## src/rtl/dac_pkg.sv

```systemverilog
// Shared types and constants for the DAC sample feeder.
// Holds the sample/FIFO/divider widths, the playback state enum and the reset value for dac_data.
package dac_pkg;
  localparam int WIDTH     = 8;
  localparam int DEPTH     = 8;
  localparam int DIV_WIDTH = 16;
  localparam int LVL_W     = $clog2(DEPTH) + 1;

  typedef enum logic [1:0] {
    IDLE  = 2'd0,
    RUN   = 2'd1,
    UNDER = 2'd2
  } state_t;

  // Reset and idle value of the DAC input: mid-range code.
  function automatic logic [WIDTH-1:0] midscale();
    return {1'b1, {(WIDTH-1){1'b0}}};
  endfunction
endpackage

```

## src/rtl/dac_feeder_if.sv

```systemverilog
// Producer handshake, playback control and DAC-side outputs of dac_feeder.
// The master modport is the controlling side; the slave modport is the feeder.
interface dac_feeder_if;
  logic [dac_pkg::WIDTH-1:0]     s_data;
  logic                          s_valid;
  logic                          s_ready;
  logic                          enable;
  logic [dac_pkg::DIV_WIDTH-1:0] period;
  logic                          underrun_clr;
  logic [dac_pkg::WIDTH-1:0]     dac_data;
  logic                          strobe;
  logic                          underrun;
  logic [dac_pkg::LVL_W-1:0]     level;

  modport master (
    output s_data, s_valid, enable, period, underrun_clr,
    input  s_ready, dac_data, strobe, underrun, level
  );

  modport slave (
    input  s_data, s_valid, enable, period, underrun_clr,
    output s_ready, dac_data, strobe, underrun, level
  );
endinterface

```

## src/rtl/dac_fifo.sv

```systemverilog
// Sample FIFO: power-of-two depth, wrapping pointers, explicit occupancy count.
// Push is ignored when full and pop when empty, so callers may request either freely.
module dac_fifo #(
  parameter int W = 8,
  parameter int D = 8
) (
  input  logic                  clk,
  input  logic                  rst,
  input  logic                  push_i,
  input  logic [W-1:0]          din_i,
  input  logic                  pop_i,
  output logic [W-1:0]          dout_o,
  output logic                  full_o,
  output logic                  empty_o,
  output logic [$clog2(D):0]    level_o
);
  localparam int PW = $clog2(D);

  logic [W-1:0]  mem_q [D];
  logic [PW-1:0] wr_q, wr_d;
  logic [PW-1:0] rd_q, rd_d;
  logic [PW:0]   level_q, level_d;
  logic          do_push, do_pop;

  assign full_o  = (level_q == (PW+1)'(D));
  assign empty_o = (level_q == '0);
  assign do_push = push_i && !full_o;
  assign do_pop  = pop_i && !empty_o;
  assign dout_o  = mem_q[rd_q];
  assign level_o = level_q;

  always_comb begin
    wr_d    = wr_q;
    rd_d    = rd_q;
    level_d = level_q;
    if (do_push) wr_d = wr_q + PW'(1);
    if (do_pop)  rd_d = rd_q + PW'(1);
    if (do_push && !do_pop)      level_d = level_q + (PW+1)'(1);
    else if (do_pop && !do_push) level_d = level_q - (PW+1)'(1);
  end

  always_ff @(posedge clk or posedge rst) begin
    if (rst) begin
      wr_q    <= '0;
      rd_q    <= '0;
      level_q <= '0;
    end else begin
      wr_q    <= wr_d;
      rd_q    <= rd_d;
      level_q <= level_d;
    end
  end

  // Storage needs no reset: level gates every read.
  always_ff @(posedge clk) begin
    if (do_push) mem_q[wr_q] <= din_i;
  end
endmodule

```

## src/rtl/dac_feeder.sv

```systemverilog
// Buffers producer samples and plays them to a DAC at a programmable sample period.
// A free-running tick counter paces pops from the FIFO into the registered dac_data output.
//
// state | meaning
// IDLE  | playback stopped, counter cleared, dac_data held
// RUN   | playing; last tick found a sample
// UNDER | playing; last tick found the FIFO empty
module dac_feeder
  import dac_pkg::*;
(
  input  logic        clk,
  input  logic        rst,
  dac_feeder_if.slave bus
);
  state_t               state_q, state_d;
  logic [DIV_WIDTH-1:0] cnt_q, cnt_d;
  logic [WIDTH-1:0]     dac_q, dac_d;
  logic                 strobe_q, strobe_d;
  logic                 underrun_q, underrun_d;

  logic [WIDTH-1:0]     fifo_head;
  logic                 fifo_full, fifo_empty;
  logic                 tick, pop;

  dac_fifo #(.W(WIDTH), .D(DEPTH)) u_fifo (
    .clk     (clk),
    .rst     (rst),
    .push_i  (bus.s_valid),
    .din_i   (bus.s_data),
    .pop_i   (pop),
    .dout_o  (fifo_head),
    .full_o  (fifo_full),
    .empty_o (fifo_empty),
    .level_o (bus.level)
  );

  // The enable cycle itself can tick, giving period+1 cycles to the first sample.
  assign tick = bus.enable && (cnt_q == bus.period);
  assign pop  = tick && !fifo_empty;

  assign bus.s_ready  = !fifo_full;
  assign bus.dac_data = dac_q;
  assign bus.strobe   = strobe_q;
  assign bus.underrun = underrun_q;

  always_comb begin
    state_d    = state_q;
    cnt_d      = cnt_q + DIV_WIDTH'(1);
    dac_d      = pop ? fifo_head : dac_q;
    strobe_d   = pop;
    underrun_d = underrun_q;

    if (tick && fifo_empty)    underrun_d = 1'b1;
    else if (bus.underrun_clr) underrun_d = 1'b0;

    if (!bus.enable || tick) cnt_d = '0;

    if (!bus.enable) begin
      state_d = IDLE;
    end else begin
      case (state_q)
        IDLE:    state_d = (tick && fifo_empty) ? UNDER : RUN;
        RUN:     if (tick && fifo_empty) state_d = UNDER;
        UNDER:   if (pop) state_d = RUN;
        default: state_d = IDLE;
      endcase
    end
  end

  always_ff @(posedge clk or posedge rst) begin
    if (rst) begin
      state_q    <= IDLE;
      cnt_q      <= '0;
      dac_q      <= midscale();
      strobe_q   <= 1'b0;
      underrun_q <= 1'b0;
    end else begin
      state_q    <= state_d;
      cnt_q      <= cnt_d;
      dac_q      <= dac_d;
      strobe_q   <= strobe_d;
      underrun_q <= underrun_d;
    end
  end
endmodule

```

## src/flat_wrapper.sv

```systemverilog
// flat-port wrapper written by rule: the top's interface ports become plain ports
module dac_feeder_flat import dac_pkg::*;
  (clk, rst, bus_s_data, bus_s_valid, bus_enable, bus_period, bus_underrun_clr, bus_s_ready, bus_dac_data, bus_strobe, bus_underrun, bus_level);
  dac_feeder_if bus_i ();
  input  logic clk;
  input  logic rst;
  input wire logic [$bits(bus_i.s_data)-1:0] bus_s_data;
  input wire logic [$bits(bus_i.s_valid)-1:0] bus_s_valid;
  input wire logic [$bits(bus_i.enable)-1:0] bus_enable;
  input wire logic [$bits(bus_i.period)-1:0] bus_period;
  input wire logic [$bits(bus_i.underrun_clr)-1:0] bus_underrun_clr;
  output wire logic [$bits(bus_i.s_ready)-1:0] bus_s_ready;
  output wire logic [$bits(bus_i.dac_data)-1:0] bus_dac_data;
  output wire logic [$bits(bus_i.strobe)-1:0] bus_strobe;
  output wire logic [$bits(bus_i.underrun)-1:0] bus_underrun;
  output wire logic [$bits(bus_i.level)-1:0] bus_level;
  assign bus_i.s_data = bus_s_data;
  assign bus_i.s_valid = bus_s_valid;
  assign bus_i.enable = bus_enable;
  assign bus_i.period = bus_period;
  assign bus_i.underrun_clr = bus_underrun_clr;
  assign bus_s_ready = bus_i.s_ready;
  assign bus_dac_data = bus_i.dac_data;
  assign bus_strobe = bus_i.strobe;
  assign bus_underrun = bus_i.underrun;
  assign bus_level = bus_i.level;
  dac_feeder u_core (.clk(clk), .rst(rst), .bus(bus_i));
endmodule
```

## config.mk

```make
export PLATFORM = ihp-sg13g2
export DESIGN_NAME = dac_feeder_flat
export DESIGN_NICKNAME = d
export VERILOG_FILES = /design/src/rtl/dac_pkg.sv /design/src/rtl/dac_feeder_if.sv /design/src/rtl/dac_fifo.sv /design/src/rtl/dac_feeder.sv /design/src/flat_wrapper.sv
export SDC_FILE = /design/constraint.sdc
export NUM_CORES = 1
export LEC_CHECK = 0
export ABC_AREA = 1
export BUFFER_PORTS_ARGS = -buffer_cell sg13g2_buf_4
export CORE_MARGIN = 20
export CORE_UTILIZATION = 45
export CTS_CLUSTER_DIAMETER = 40
export CTS_CLUSTER_SIZE = 8
export DETAILED_ROUTE_END_ITERATION = 10
export SETUP_SLACK_MARGIN = 0.1
export SYNTH_ARGS = -nofsm -noshare
export SYNTH_HDL_FRONTEND = slang
export SYNTH_SLANG_ARGS = --single-unit
```

## constraint.sdc

```tcl
create_clock -name clk -period 1.9 [get_ports clk]
set_clock_uncertainty 0.05 [all_clocks]
set_input_delay 0.19 -clock clk [delete_from_list [all_inputs] [get_ports clk]]
set_output_delay 0.19 -clock clk [all_outputs]
set_load 0.01 [all_outputs]
```

# Word-level counts from Yosys, hierarchy flattened
# Memory sizes are Yosys's and may differ from the RTL's. A register that Yosys moved wholly into a read port is not among the register bits.
# Index checks and enable logic that the tools add are counted.
# W data, S select, Z words.
# totals
reg_bits	28
ramBits	64
input_bits	29
output_inout_bits	15
mem_count	1
# mem_list
memory	words	width	rd	rd_clocked_by_memory_dff	write_ports	line_no	source
u_core.u_fifo.mem_q	8	8	1	1	1	dac_fifo.sv:19	logic [W-1:0] mem_q [D];
# op_classes
add_sub_neg	5
n_eq_ne	2
mux	7
reduce_logical	16
# ops
operator	count
$add A16 B1 Y16 const B	1
$eq A16 B16 Y1	1
$mux W16	1
$mux W4	2
$logic_and A1 B1 Y1	7
$add A3 B1 Y3 const B	2
$logic_not A1 Y1	5
$add A4 B1 Y4 const B	1
$eq A4 B4 Y1 const B	1
$logic_not A4 Y1	1
$mux W1	4
$reduce_bool A2 Y1	2
$sub A4 B1 Y4 const B	1
$logic_or A1 B1 Y1	1

# Logic depth before layout (Yosys ltp)
# Gate-level depths: netlist of the first run.
# depth
depth_word	7
depth_mapped	15
depth_no_buf	14

# Hierarchy
# Synthesis of the first run repeated with hierarchy kept, for this count alone.
# hier_totals
cells_unflattened	550
hier_area_um2	8986.4
# by_module_without_submodules
mod	n_inst	cells_per_inst	area_each_um2	seq_area_each_um2
dac_fifo	1	377	6408.2	3625.2
dac_feeder	1	173	2578.2	1273.7

# Least setup slack after synthesis of the first run
# OpenSTA, ideal clock, no wires.
# synth_timing
path_kind	flip-flop to flip-flop
startpoint	register u_core.cnt_q[0]
endpoint	register u_core.cnt_q[15]
t_arrival_ns	1.238
required_ns	1.723
path_slack_ns	0.485
path_stages_with_launch	14
path_cell_list	dfrbpq_1 nand2_2 nor3_2 nand2_2 nor3_2 nand2_2 nor2b_2 nand2_2 nor3_2 and2_2 nand2_2 nor2_2 nor2_2 nor3_2
# synth_via
elab_chain_len	4
# synth_rtl
item	line_no	source
start, declared	dac_feeder.sv:16	logic [DIV_WIDTH-1:0] cnt_q, cnt_d;
start signal, assigned	dac_feeder.sv:79	cnt_q <= cnt_d;
branches (longest 3 deep; another with $add A16 B1 Y16)	--	
$mux W16 *	dac_feeder.sv:56	if (!bus.enable || tick) cnt_d = '0;
via u_core.cnt_d[15]	dac_feeder.sv:16	
# Mark *: on every way through the listed nets, which the timed path passes.
# A chain may end at the register's enable or synchronous reset.

# Worst setup path after layout of the first run
# layout_timing
startpoint	register u_core.cnt_q[0]
endpoint	register u_core.dac_q[6], in the netlist u_core.bus.dac_data[6], read port of u_core.u_fifo.mem_q
# layout_via
elab_chain_len	3
# layout_rtl
item	line_no	source
$eq A16 B16 Y1	dac_feeder.sv:38	assign tick = bus.enable && (cnt_q == bus.period);
$logic_and A1 B1 Y1	dac_feeder.sv:38	
$logic_and A1 B1 Y1	dac_feeder.sv:39	assign pop = tick && !fifo_empty;
end, declared	dac_feeder.sv:17	logic [WIDTH-1:0] dac_q, dac_d;
# No other way between the ends.

==> results.toml, run 1 <==
[routing]
firstDrtPassIters = 4
wl_mm = 15.6
post-route-drc-count = 0
first_iter_violations = 122
wl_per_cell_um = 22.2
vias_per_cell = 5.53
ant_nets = 0
routed-via-count = 3883

[timing]
hold_ws_ns = 0.0456
slew_violations = 0
hold_viol_final = 0
finalCritPeriodShare_pct = 85.7
rsz0062_at_grt = "no"
slew_headroom_pct = 89.9
setup_viol = 0
drv_fanout = 1
fmax_mhz = 614
tightest_slew_ns = 0.254
fin_setup_tns_ns = 0
layout_min_cycle_time_ns = 1.63

[logic_synthesis]
avgSynthCellArea_um2 = 16.0
ys_seq_area_share_pct = 55.6
ys_seq_elements = 100
synth_cells = 550
yosysWarnings = 1
ys_types = 29
netlist_area_um2 = 8810

[critical_path]
crit_path_end_kind = "register"
cp-start-kind = "register"
arrival_ns = 1.75
cp.required_ns = 2.02
path_max_fanout = 7
path_class = "reg2reg"

[power]
p_sw_w = 0.00146
p_leak_nw = 572
switching_share_pct = 20.9
combPwrFrac_pct = 15.2
p_int_w = 0.00551
seqPwrFrac_pct = 57.5
powerDensity_nw_per_um2 = 643
pwr-share-clk_pct = 27.3
peakVddDrop_mv = 19.7

[global_routing]
grt_pass1_vias = 4050
grt_max_degree = 17
grtUsageTotal_pct = 6.81
grt_pass1_wl_mm = 25.0
grt-ovfl-total = 0
antenna_found_initial = 0

[cts]
numCtsBuffers = 17
cts.sinks = 100
ctsHtreeMaxLevel = 4
cts-root-buf = "buf_8"
ctsResizeCount = 0
max-clock-path-buffers = 2
cts_tree = "built"
clk_pin_slew_worst_paths_ns = 0.03
cts_setup_buffers = 0
clk_latency_ns = 0.29
ctsHoldBuffers = 0

[die]
die-area_um2 = 32400
die-width_um = 180
nWellTaps = 0
ios = 44
core_um2 = 19000
die_y_um = 180
start_util_pct = 46.4
rows = 36

[cells_and_area]
fin_nets = 721
area_delta_synth_final_pct = 22.9
diodes = 0
postLayoutCoreUtil_pct = 57.0
drive_gt1_share_pct = 10.8

[min_path]
hp-class = "in2reg"

[flow_run]
maxCapViolations = 0

[place]
io_buffers = 43
dp_hpwl_mm = 12.2
gp_congestion = 0.484

[status]
outcome = "complete, but fails checks"
violations = "max-fanout violations"
[cells in the final DEF, fill, tap and decap left out, types with 32 or more instances in the layout]
master,count
nand2_1,124
dfrbpq_1,100
o21ai_1,82
inv_1,66
tiehi,64
buf_4,43
buf_1,36
nor2_1,32
[cell families (layout without fill, tap and decap cells)]
family / Yosys count / after routing / share of synthesized area (%)
other: 1 / 64 / 0.0823
XOR/XNOR: 16 / 16 / 2.63
flip-flops: 100 / 100 / 55.6
buffers and inverters: 75 / 164 / 5.11
AND/OR/NAND/NOR: 227 / 227 / 20.9
multiplexers: 11 / 11 / 2.26
AO/OA/AOI/OAI: 120 / 120 / 13.4
[power groups by stage]
stage | clock network, W | registers (W) | logic, W
2_1_floorplan | 0 | 0.00396 | 0.000756
3_3_place_gp | 0 | 0.00402 | 0.00102
3_5_place_dp | 0 | 0.00404 | 0.00105
4_1_cts | 0.00194 | 0.00401 | 0.00106
5_1_grt | 0.00201 | 0.00407 | 0.00122
6_report | 0.00190 | 0.00401 | 0.00106
[layer usage]
metal / wire [um] / GRT usage (%) / vias up
Metal1: - / - / 2128
Metal2: 8110 / 16.4 / 1709
Metal3: 7310 / 11.4 / 46
Metal4: 180 / 0 / 0
Metal5: 0 / 0 / -
[state kept, by name (all words and copies together), names as in the netlist]
name                   cells
u_core.u_fifo.mem_q       64
u_core.cnt_q              16
u_core.u_fifo.rd_q         3
u_core.bus.dac_data        8
u_core.u_fifo.wr_q         3
u_core.bus.underrun        1
u_core.bus.strobe          1
u_core.u_fifo.level_o      4
[per-stage QoR]
stage	total power [W]	std cells	cell area [um2]	setup slack (ns)
2_1_floorplan	0.00471	613	9270	0.485
3_3_place_gp	0.00504	673	10000	0.340
3_5_place_dp	0.00509	673	10000	0.295
4_1_cts	0.00702	702	10800	0.278
5_1_grt	0.00730	702	10800	0.146
6_report	0.00697	702	10800	0.273
[critical path, cell delays in order, from the launching register on]
cell	delay, ns
dfrbpq_1	0.24
nand2b_1	0.12
nand2_1	0.06
nor2_1	0.08
nand2_1	0.06
nor3_1	0.13
nand3_1	0.21
buf_1	0.21
inv_1	0.16
mux2_1	0.19
[cell type report]
| cell class | instances | area (um2) |
|---|---|---|
| tie cells | 64 | 464 |
| clock inverters | 12 | 65.3 |
| multi-input cells | 374 | 3460 |
| fillers | 1042 | 8180 |
| flip-flops and latches | 100 | 4900 |
| repair buffers | 79 | 885 |
| clock buffers | 17 | 749 |
| inverters | 56 | 308 |
[synthesized netlist by cell type]
master    instances  area [um2]
nand2_1         124         900
dfrbpq_1        100        4900
o21ai_1          82         744
inv_1            54         294
nor2_1           32         232
buf_1            17         123
a21oi_1          16         145
nor3_1           16         145
nand3_1          15         136
a221oi_1         12         174
nand2b_1         12         109
xnor2_1          12         174
mux2_1           11         200
a21o_1            6        76.2
nor2b_1           6        54.4
nand2_2           5        54.4
nor3_2            5        81.6
a22oi_1           4        43.4
xor2_1            4        58.1
nor4_1            3        32.7
and2_1            2        18.1
buf_2             2        18.1
inv_2             2        14.5
nand4_1           2        21.8
nor2_2            2        21.8
and2_2            1        10.9
nand3b_1          1        12.7
nor2b_2           1        12.7
tiehi             1        7.26
[worst paths after layout]
path                                                  endpoint                                 from  slack, ns  depth (start not counted)
setup / recovery            u_core.bus.dac_data[6]$_DFFE_PP0P_            u_core.cnt_q[0]$_DFF_PP0_       0.27                          9
hold / removal                 u_core.bus.underrun$_DFFE_PP0P_                     bus_underrun_clr       0.05                          3
setup reg to reg            u_core.bus.dac_data[6]$_DFFE_PP0P_            u_core.cnt_q[0]$_DFF_PP0_       0.27                          9
hold reg to reg            u_core.u_fifo.mem_q[0][7]$_DFFE_PP_  u_core.u_fifo.mem_q[0][7]$_DFFE_PP_       0.24                          2
max in group asynchronous    u_core.u_fifo.rd_q[2]$_DFFE_PP0P_                                  rst       1.28                          3
min in group asynchronous   u_core.bus.dac_data[4]$_DFFE_PP0P_                                  rst       0.23                          2
Note: power is estimated with default switching activity, not from simulation.
==> run 2: changes to the inputs <==
--- a/config.mk
+++ b/config.mk
@@ -6,7 +6,7 @@
 export NUM_CORES = 1
 export LEC_CHECK = 0
 export ABC_AREA = 1
-export BUFFER_PORTS_ARGS = -buffer_cell sg13g2_buf_4
+export BUFFER_PORTS_ARGS = -buffer_cell sg13g2_buf_2
 export CORE_MARGIN = 20
 export CORE_UTILIZATION = 45
 export CTS_CLUSTER_DIAMETER = 40
==> results.toml, run 2 (same netlist as run 1, synthesis figures left out) <==
[timing]
hold_ws_ns = 0.0495
fmax_mhz = 601
tightest_slew_ns = 0.260
setup_viol = 0
layout_min_cycle_time_ns = 1.66
hold_viol_final = 0
slew_headroom_pct = 89.6
rsz0062_at_grt = "yes"
setup_ws_ns = 0.235
fin_setup_tns_ns = 0
finalCritPeriodShare_pct = 87.6
slew_violations = 0
drv_fanout = 1

[critical_path]
cp.required_ns = 2.02
cp_slowest_cell = "dfrbpq_1"
crit_path_end_kind = "register"
path_class = "reg2reg"
cpPeakStageDelay_ns = 0.23
path_max_fanout = 6
arrival_ns = 1.78
path_cells = "nand2_2 > nor3_2 > nand2_2 > nor3_2 > nand2_2 > nor2b_2 > nand2_2 > nor3_2 > and2_2 > nand2_2 > nor2_2 > nor2_2 > nor3_2"
worst_path_most_repeated_cell = "nand2_2"
cp-start-kind = "register"

[cts]
max-clock-path-buffers = 2
clk_latency_ns = 0.29
clk_pin_slew_worst_paths_ns = 0.03
cts.sinks = 100
ctsHoldBuffers = 0
ctsHtreeMaxLevel = 4
numCtsBuffers = 17
cts-root-buf = "buf_8"
cts_tree = "built"

[cells_and_area]
final_common_cell = "nand2_1"
drive_gt1_share_pct = 11.5
regMostFlops = "u_core.u_fifo.mem_q"
area_delta_synth_final_pct = 20.6
postLayoutCoreUtil_pct = 55.9
final_cell_mix = "nand2_1 (124), dfrbpq_1 (100), o21ai_1 (82), inv_1 (66), tiehi (64)"
largest_reg_flops = 64
fin_nets = 722
diodes = 0

[global_routing]
metal2_usage_pct = 16.3
antenna_found_initial = 0
grt_util_metal3_pct = 11.6
metal4_usage_pct = 0.240
grt_pass1_wl_mm = 25.3
grt_max_degree = 17
grt-busiest-layer = "Metal2"
grt_pass1_vias = 4074
grt-ovfl-total = 0
grtUsageTotal_pct = 6.91

[routing]
routed-via-count = 3967
vias_per_cell = 5.64
firstDrtPassIters = 4
first_iter_violations = 145
ant_nets = 0
wl_per_cell_um = 22.7
wl_mm = 16.0
post-route-drc-count = 0

[status]
outcome = "complete, but fails checks"
violations = "max-fanout violations"

[die]
nWellTaps = 0
die_y_um = 180
die-width_um = 180
core_um2 = 19000
start_util_pct = 46.4
die-area_um2 = 32400
rows = 36
ios = 44

[min_path]
hp-class = "in2reg"

[flow_run]
maxCapViolations = 0

[place]
gp_congestion = 0.511
dp_hpwl_mm = 12.5
pre_cts_ws_ns = 0.251
io_buffers = 43

[power]
p_sw_w = 0.00146
p_total_w = 0.00693
switching_share_pct = 21.0
peakVddDrop_mv = 9.44
powerDensity_nw_per_um2 = 652
p_leak_nw = 575
p_int_w = 0.00548
seqPwrFrac_pct = 57.7
combPwrFrac_pct = 14.9
pwr-share-clk_pct = 27.5
[run 2: changes by cell type in the layout (fill, tap and decap cells not counted)]
| cell | before | now |
|---|---|---|
| buf_4 | 43 | 2 |
| buf_2 | 0 | 45 |
| nor3_2 | 5 | 6 |
| nor3_1 | 16 | 15 |
| buf_1 | 36 | 33 |
[run 2: power by group through the flow]
| stage | sequential [W] | combinational [W] | clock [W] |
|---|---|---|---|
| after global routing | 0.00405 | 0.00119 | 0.00201 |
| after global placement | 0.00401 | 0.000987 | 0 |
| after CTS | 0.00400 | 0.00103 | 0.00194 |
| after detailed placement | 0.00402 | 0.00103 | 0 |
| final | 0.00400 | 0.00103 | 0.00190 |
| after floorplan | 0.00396 | 0.000756 | 0 |
[run 2: through the flow]
step / std cells / cell area, um2
after floorplan: 613 / 9270
after global placement: 671 / 9780
after detailed placement: 671 / 9780
after CTS: 700 / 10600
after global routing: 703 / 10600
final: 703 / 10600
[run 2: cell type report]
type                       instances  area [um2]
clock inverter                    12        65.3
fill                            1073        8380
tie                               64         464
multi-input combinational        374        3470
sequential                       100        4900
timing repair buffer              80         677
clock buffer                      17         749
inverter                          56         308
[run 2: what timing repair did]
item | in CTS | in global routing
gates resized for setup | 0 | 1
setup buffers | 0 | 3
endpoints found under the setup margin | 0 | 3
[run 2: path summary, 6_finish.rpt]
kind                                                     start                             endpoint  slack (ns)  cells after the start
max                                  u_core.cnt_q[0]$_DFF_PP0_           u_core.cnt_q[15]$_DFF_PP0_        0.24                     13
min                                           bus_underrun_clr      u_core.bus.underrun$_DFFE_PP0P_        0.05                      3
max reg2reg                          u_core.cnt_q[0]$_DFF_PP0_           u_core.cnt_q[15]$_DFF_PP0_        0.24                     13
min reg2reg                u_core.u_fifo.mem_q[1][4]$_DFFE_PP_  u_core.u_fifo.mem_q[1][4]$_DFFE_PP_        0.24                      2
max in group asynchronous                                  rst    u_core.u_fifo.rd_q[2]$_DFFE_PP0P_        1.19                      4
min in group asynchronous                                  rst            u_core.cnt_q[8]$_DFF_PP0_        0.16                      2
[run 2: layer usage]
layer   vias up  routed length [um]
Metal1     2123                   -
Metal5        -                   0
Metal2     1763                8080
Metal3       81                7310
Metal4        0                 577
[run 2: worst max-delay path: cells and delay by family (launching register included)]
family	cells	cell delay (ns)
and+or+nand+nor	13	1.26
DFF	1	0.23
==> run 3: changes to the inputs <==
--- a/config.mk
+++ b/config.mk
@@ -15,4 +15,5 @@
 export SETUP_SLACK_MARGIN = 0.1
 export SYNTH_ARGS = -nofsm -noshare
 export SYNTH_HDL_FRONTEND = slang
+export SYNTH_HIERARCHICAL = 1
 export SYNTH_SLANG_ARGS = --single-unit
==> results.toml, run 3 <==
[place]
dp_hpwl_mm = 12.7
gp_congestion = 0.502
io_buffers = 43
placed_area_um2 = 9760

[critical_path]
rr_endpoint = "u_core/cnt_q[15]$_DFF_PP0_"
path_cells = "nand2_2 > nor3_2 > nand4_1 > nor3_2 > nand4_1 > buf_2 > nor3_2 > nand2_2 > nand2_2 > nor2b_2"
crit_path_end_kind = "register"
cp_slowest_cell = "dfrbpq_1"
rr_worst_depth = 10
r2r_start = "u_core/cnt_q[0]$_DFF_PP0_"
path_class = "reg2reg"
cpPeakStageDelay_ns = 0.25
cp-start-kind = "register"
r2r_setup_slack_ns = 0.21
cp.required_ns = 2.03
path_max_fanout = 6
arrival_ns = 1.81

[logic_synthesis]
yosysWarnings = 5
ys_seq_elements = 100
ys_types = 29
avgSynthCellArea_um2 = 16.3
synth_ff_type = "dfrbpq_1"
synth_top_area_cell = "dfrbpq_1"
synth_cells = 550
ys_top_cells_by_area = "dfrbpq_1 (55%), o21ai_1 (8.4%), nand2_1 (8.1%)"
synth_top_area_share_pct = 54.5
netlist_area_um2 = 8990
ys_seq_area_share_pct = 54.5
synth_top_cells_by_count = "dfrbpq_1 (100), nand2_1 (100), o21ai_1 (83), inv_1 (65), nor2_1 (31)"

[routing]
first_iter_violations = 188
vias_per_cell = 5.86
firstDrtPassIters = 5
routed-via-count = 4107
ant_nets = 0
wl_per_cell_um = 23.8
post-route-drc-count = 0
wl_mm = 16.7

[cells_and_area]
drive_gt1_share_pct = 11.8
largest_reg_flops = 64
area_delta_synth_final_pct = 18.3
fillers = 1057
regMostFlops = "u_core/u_fifo/mem_q"
design_area_um2 = 10600
fin_nets = 720
diodes = 0
final_cell_mix = "nand2_1 (100), dfrbpq_1 (100), o21ai_1 (83), inv_1 (77), tiehi (64)"

[timing]
rsz0062_at_grt = "yes"
setup_viol = 0
hold_viol_final = 0
slew_headroom_pct = 82.2
layout_min_cycle_time_ns = 1.69
drv_fanout = 1
finalCritPeriodShare_pct = 88.8
fin_setup_tns_ns = 0
tightest_slew_ns = 0.445
slew_violations = 0
fmax_mhz = 593

[die]
rows = 36
core_um2 = 19200
start_util_pct = 46.8
ios = 44
nWellTaps = 0
die-width_um = 181
die_y_um = 181
die-area_um2 = 32900

[global_routing]
grt_pass1_wl_mm = 27.0
grt_pass1_vias = 4276
grt-busiest-layer = "Metal2"
metal4_usage_pct = 0
grt_max_degree = 17
grt-ovfl-total = 0
antenna_found_initial = 0
metal2_usage_pct = 16.7
grt_util_metal3_pct = 11.8
grtUsageTotal_pct = 7.00

[cts]
cts_tree = "built"
ctsHtreeMaxLevel = 4
clk_pin_slew_worst_paths_ns = 0.03
numCtsBuffers = 17
cts.sinks = 100
clk_latency_ns = 0.29
max-clock-path-buffers = 2
cts-root-buf = "buf_8"

[power]
peakVddDrop_mv = 10.7
powerDensity_nw_per_um2 = 657
p_leak_nw = 594

[status]
violations = "max-fanout violations"
outcome = "complete, but fails checks"

[min_path]
hp-class = "in2async"

[flow_run]
maxCapViolations = 0
## run 3: cell count changes in the layout (fill, tap and decap cells not counted), sizes merged, moves of 3 or more
cell    previous run  this run
a21o               6         3
xor2               4         0
nand2            129       108
a21oi             16        13
inv               68        78
nand4              2        10
a22oi              4         9
a221oi            12        15
## run 3: worst max-delay path by stage
| stage | slack (ns) | start | cells past startpoint | end |
|---|---|---|---|---|
| floorplan | 0.46 | u_core/cnt_q[12]$_DFF_PP0_ | 13 | u_core/u_fifo/level_o[3]$_DFFE_PP0P_ |
| global placement | 0.24 | bus_period[1] | 13 | u_core/u_fifo/level_o[3]$_DFFE_PP0P_ |
| detailed placement | 0.15 | bus_period[1] | 13 | u_core/u_fifo/level_o[3]$_DFFE_PP0P_ |
| CTS | 0.15 | u_core/cnt_q[9]$_DFF_PP0_ | 12 | u_core/u_fifo/level_o[3]$_DFFE_PP0P_ |
| global route | 0.09 | u_core/cnt_q[7]$_DFF_PP0_ | 12 | u_core/u_fifo/level_o[3]$_DFFE_PP0P_ |
| finish | 0.21 | u_core/cnt_q[0]$_DFF_PP0_ | 10 | u_core/cnt_q[15]$_DFF_PP0_ |
## run 3: repair_timing
action | CTS | global route
hold buffers | 1 | 0
endpoints found under the hold margin | 1 | 0
resized for setup | 0 | 1
endpoints found under the setup margin | 0 | 6
setup buffers | 0 | 3
## run 3: per-layer routing
metal	up-vias	part of all wire (%)	wire length, um
Metal2	1874	50	8430
Metal5	-	0	0
Metal3	96	47	7840
Metal1	2137	-	-
Metal4	0	2.6	439
## run 3: cell families after synthesis
| group | count (synthesis) | share of synthesized area (%) |
|---|---|---|
| other | 1 | 0.0808 |
| xor gates and xnor gates | 11 | 1.78 |
| and+or+nand+nor | 215 | 19.9 |
| AOI/OAI and AO/OA | 123 | 13.7 |
| buffers and inverters | 89 | 7.79 |
| muxes | 11 | 2.22 |
| DFF | 100 | 54.5 |
## run 3: critical path, delay by kind of cell (launching register included)
family / cells / cell delay [ns]
buffers and inverters: 1 / 0.12
DFF: 1 / 0.25
and+or+nand+nor: 9 / 1.16
## run 3: area by class of cell
type                    count  area (um2)  share of cell area (%)
flip-flops and latches    100        4900                    46.1
multi-input cells         360        3390                    31.9
clock buffers              17         749                    7.05
repair buffers             82         693                    6.52
tie cells                  64         464                    4.37
inverters                  66         365                    3.43
clock inverters            12        65.3                   0.615
## run 3: where the power goes
part,internal (W),switching [W]
registers,0.00378,0.000257
clock network,0.00128,0.000658
logic,0.000420,0.000587
total,0.00548,0.00150
## run 3: metrics by stage
stage | cells | setup WS (ns) | total power, W | hold slack, ns | util [%]
after floorplan | 613 | 0.461 | 0.00480 | 0.215 | -
after global placement | 668 | 0.243 | 0.00500 | 0.227 | 50.8
after detailed placement | 668 | 0.152 | 0.00506 | 0.229 | 50.8
after CTS | 698 | 0.153 | 0.00701 | 0.0694 | 55.2
after global routing | 701 | 0.0871 | 0.00728 | 0.0817 | 55.3
final | 701 | 0.213 | 0.00698 | 0.0845 | 55.3
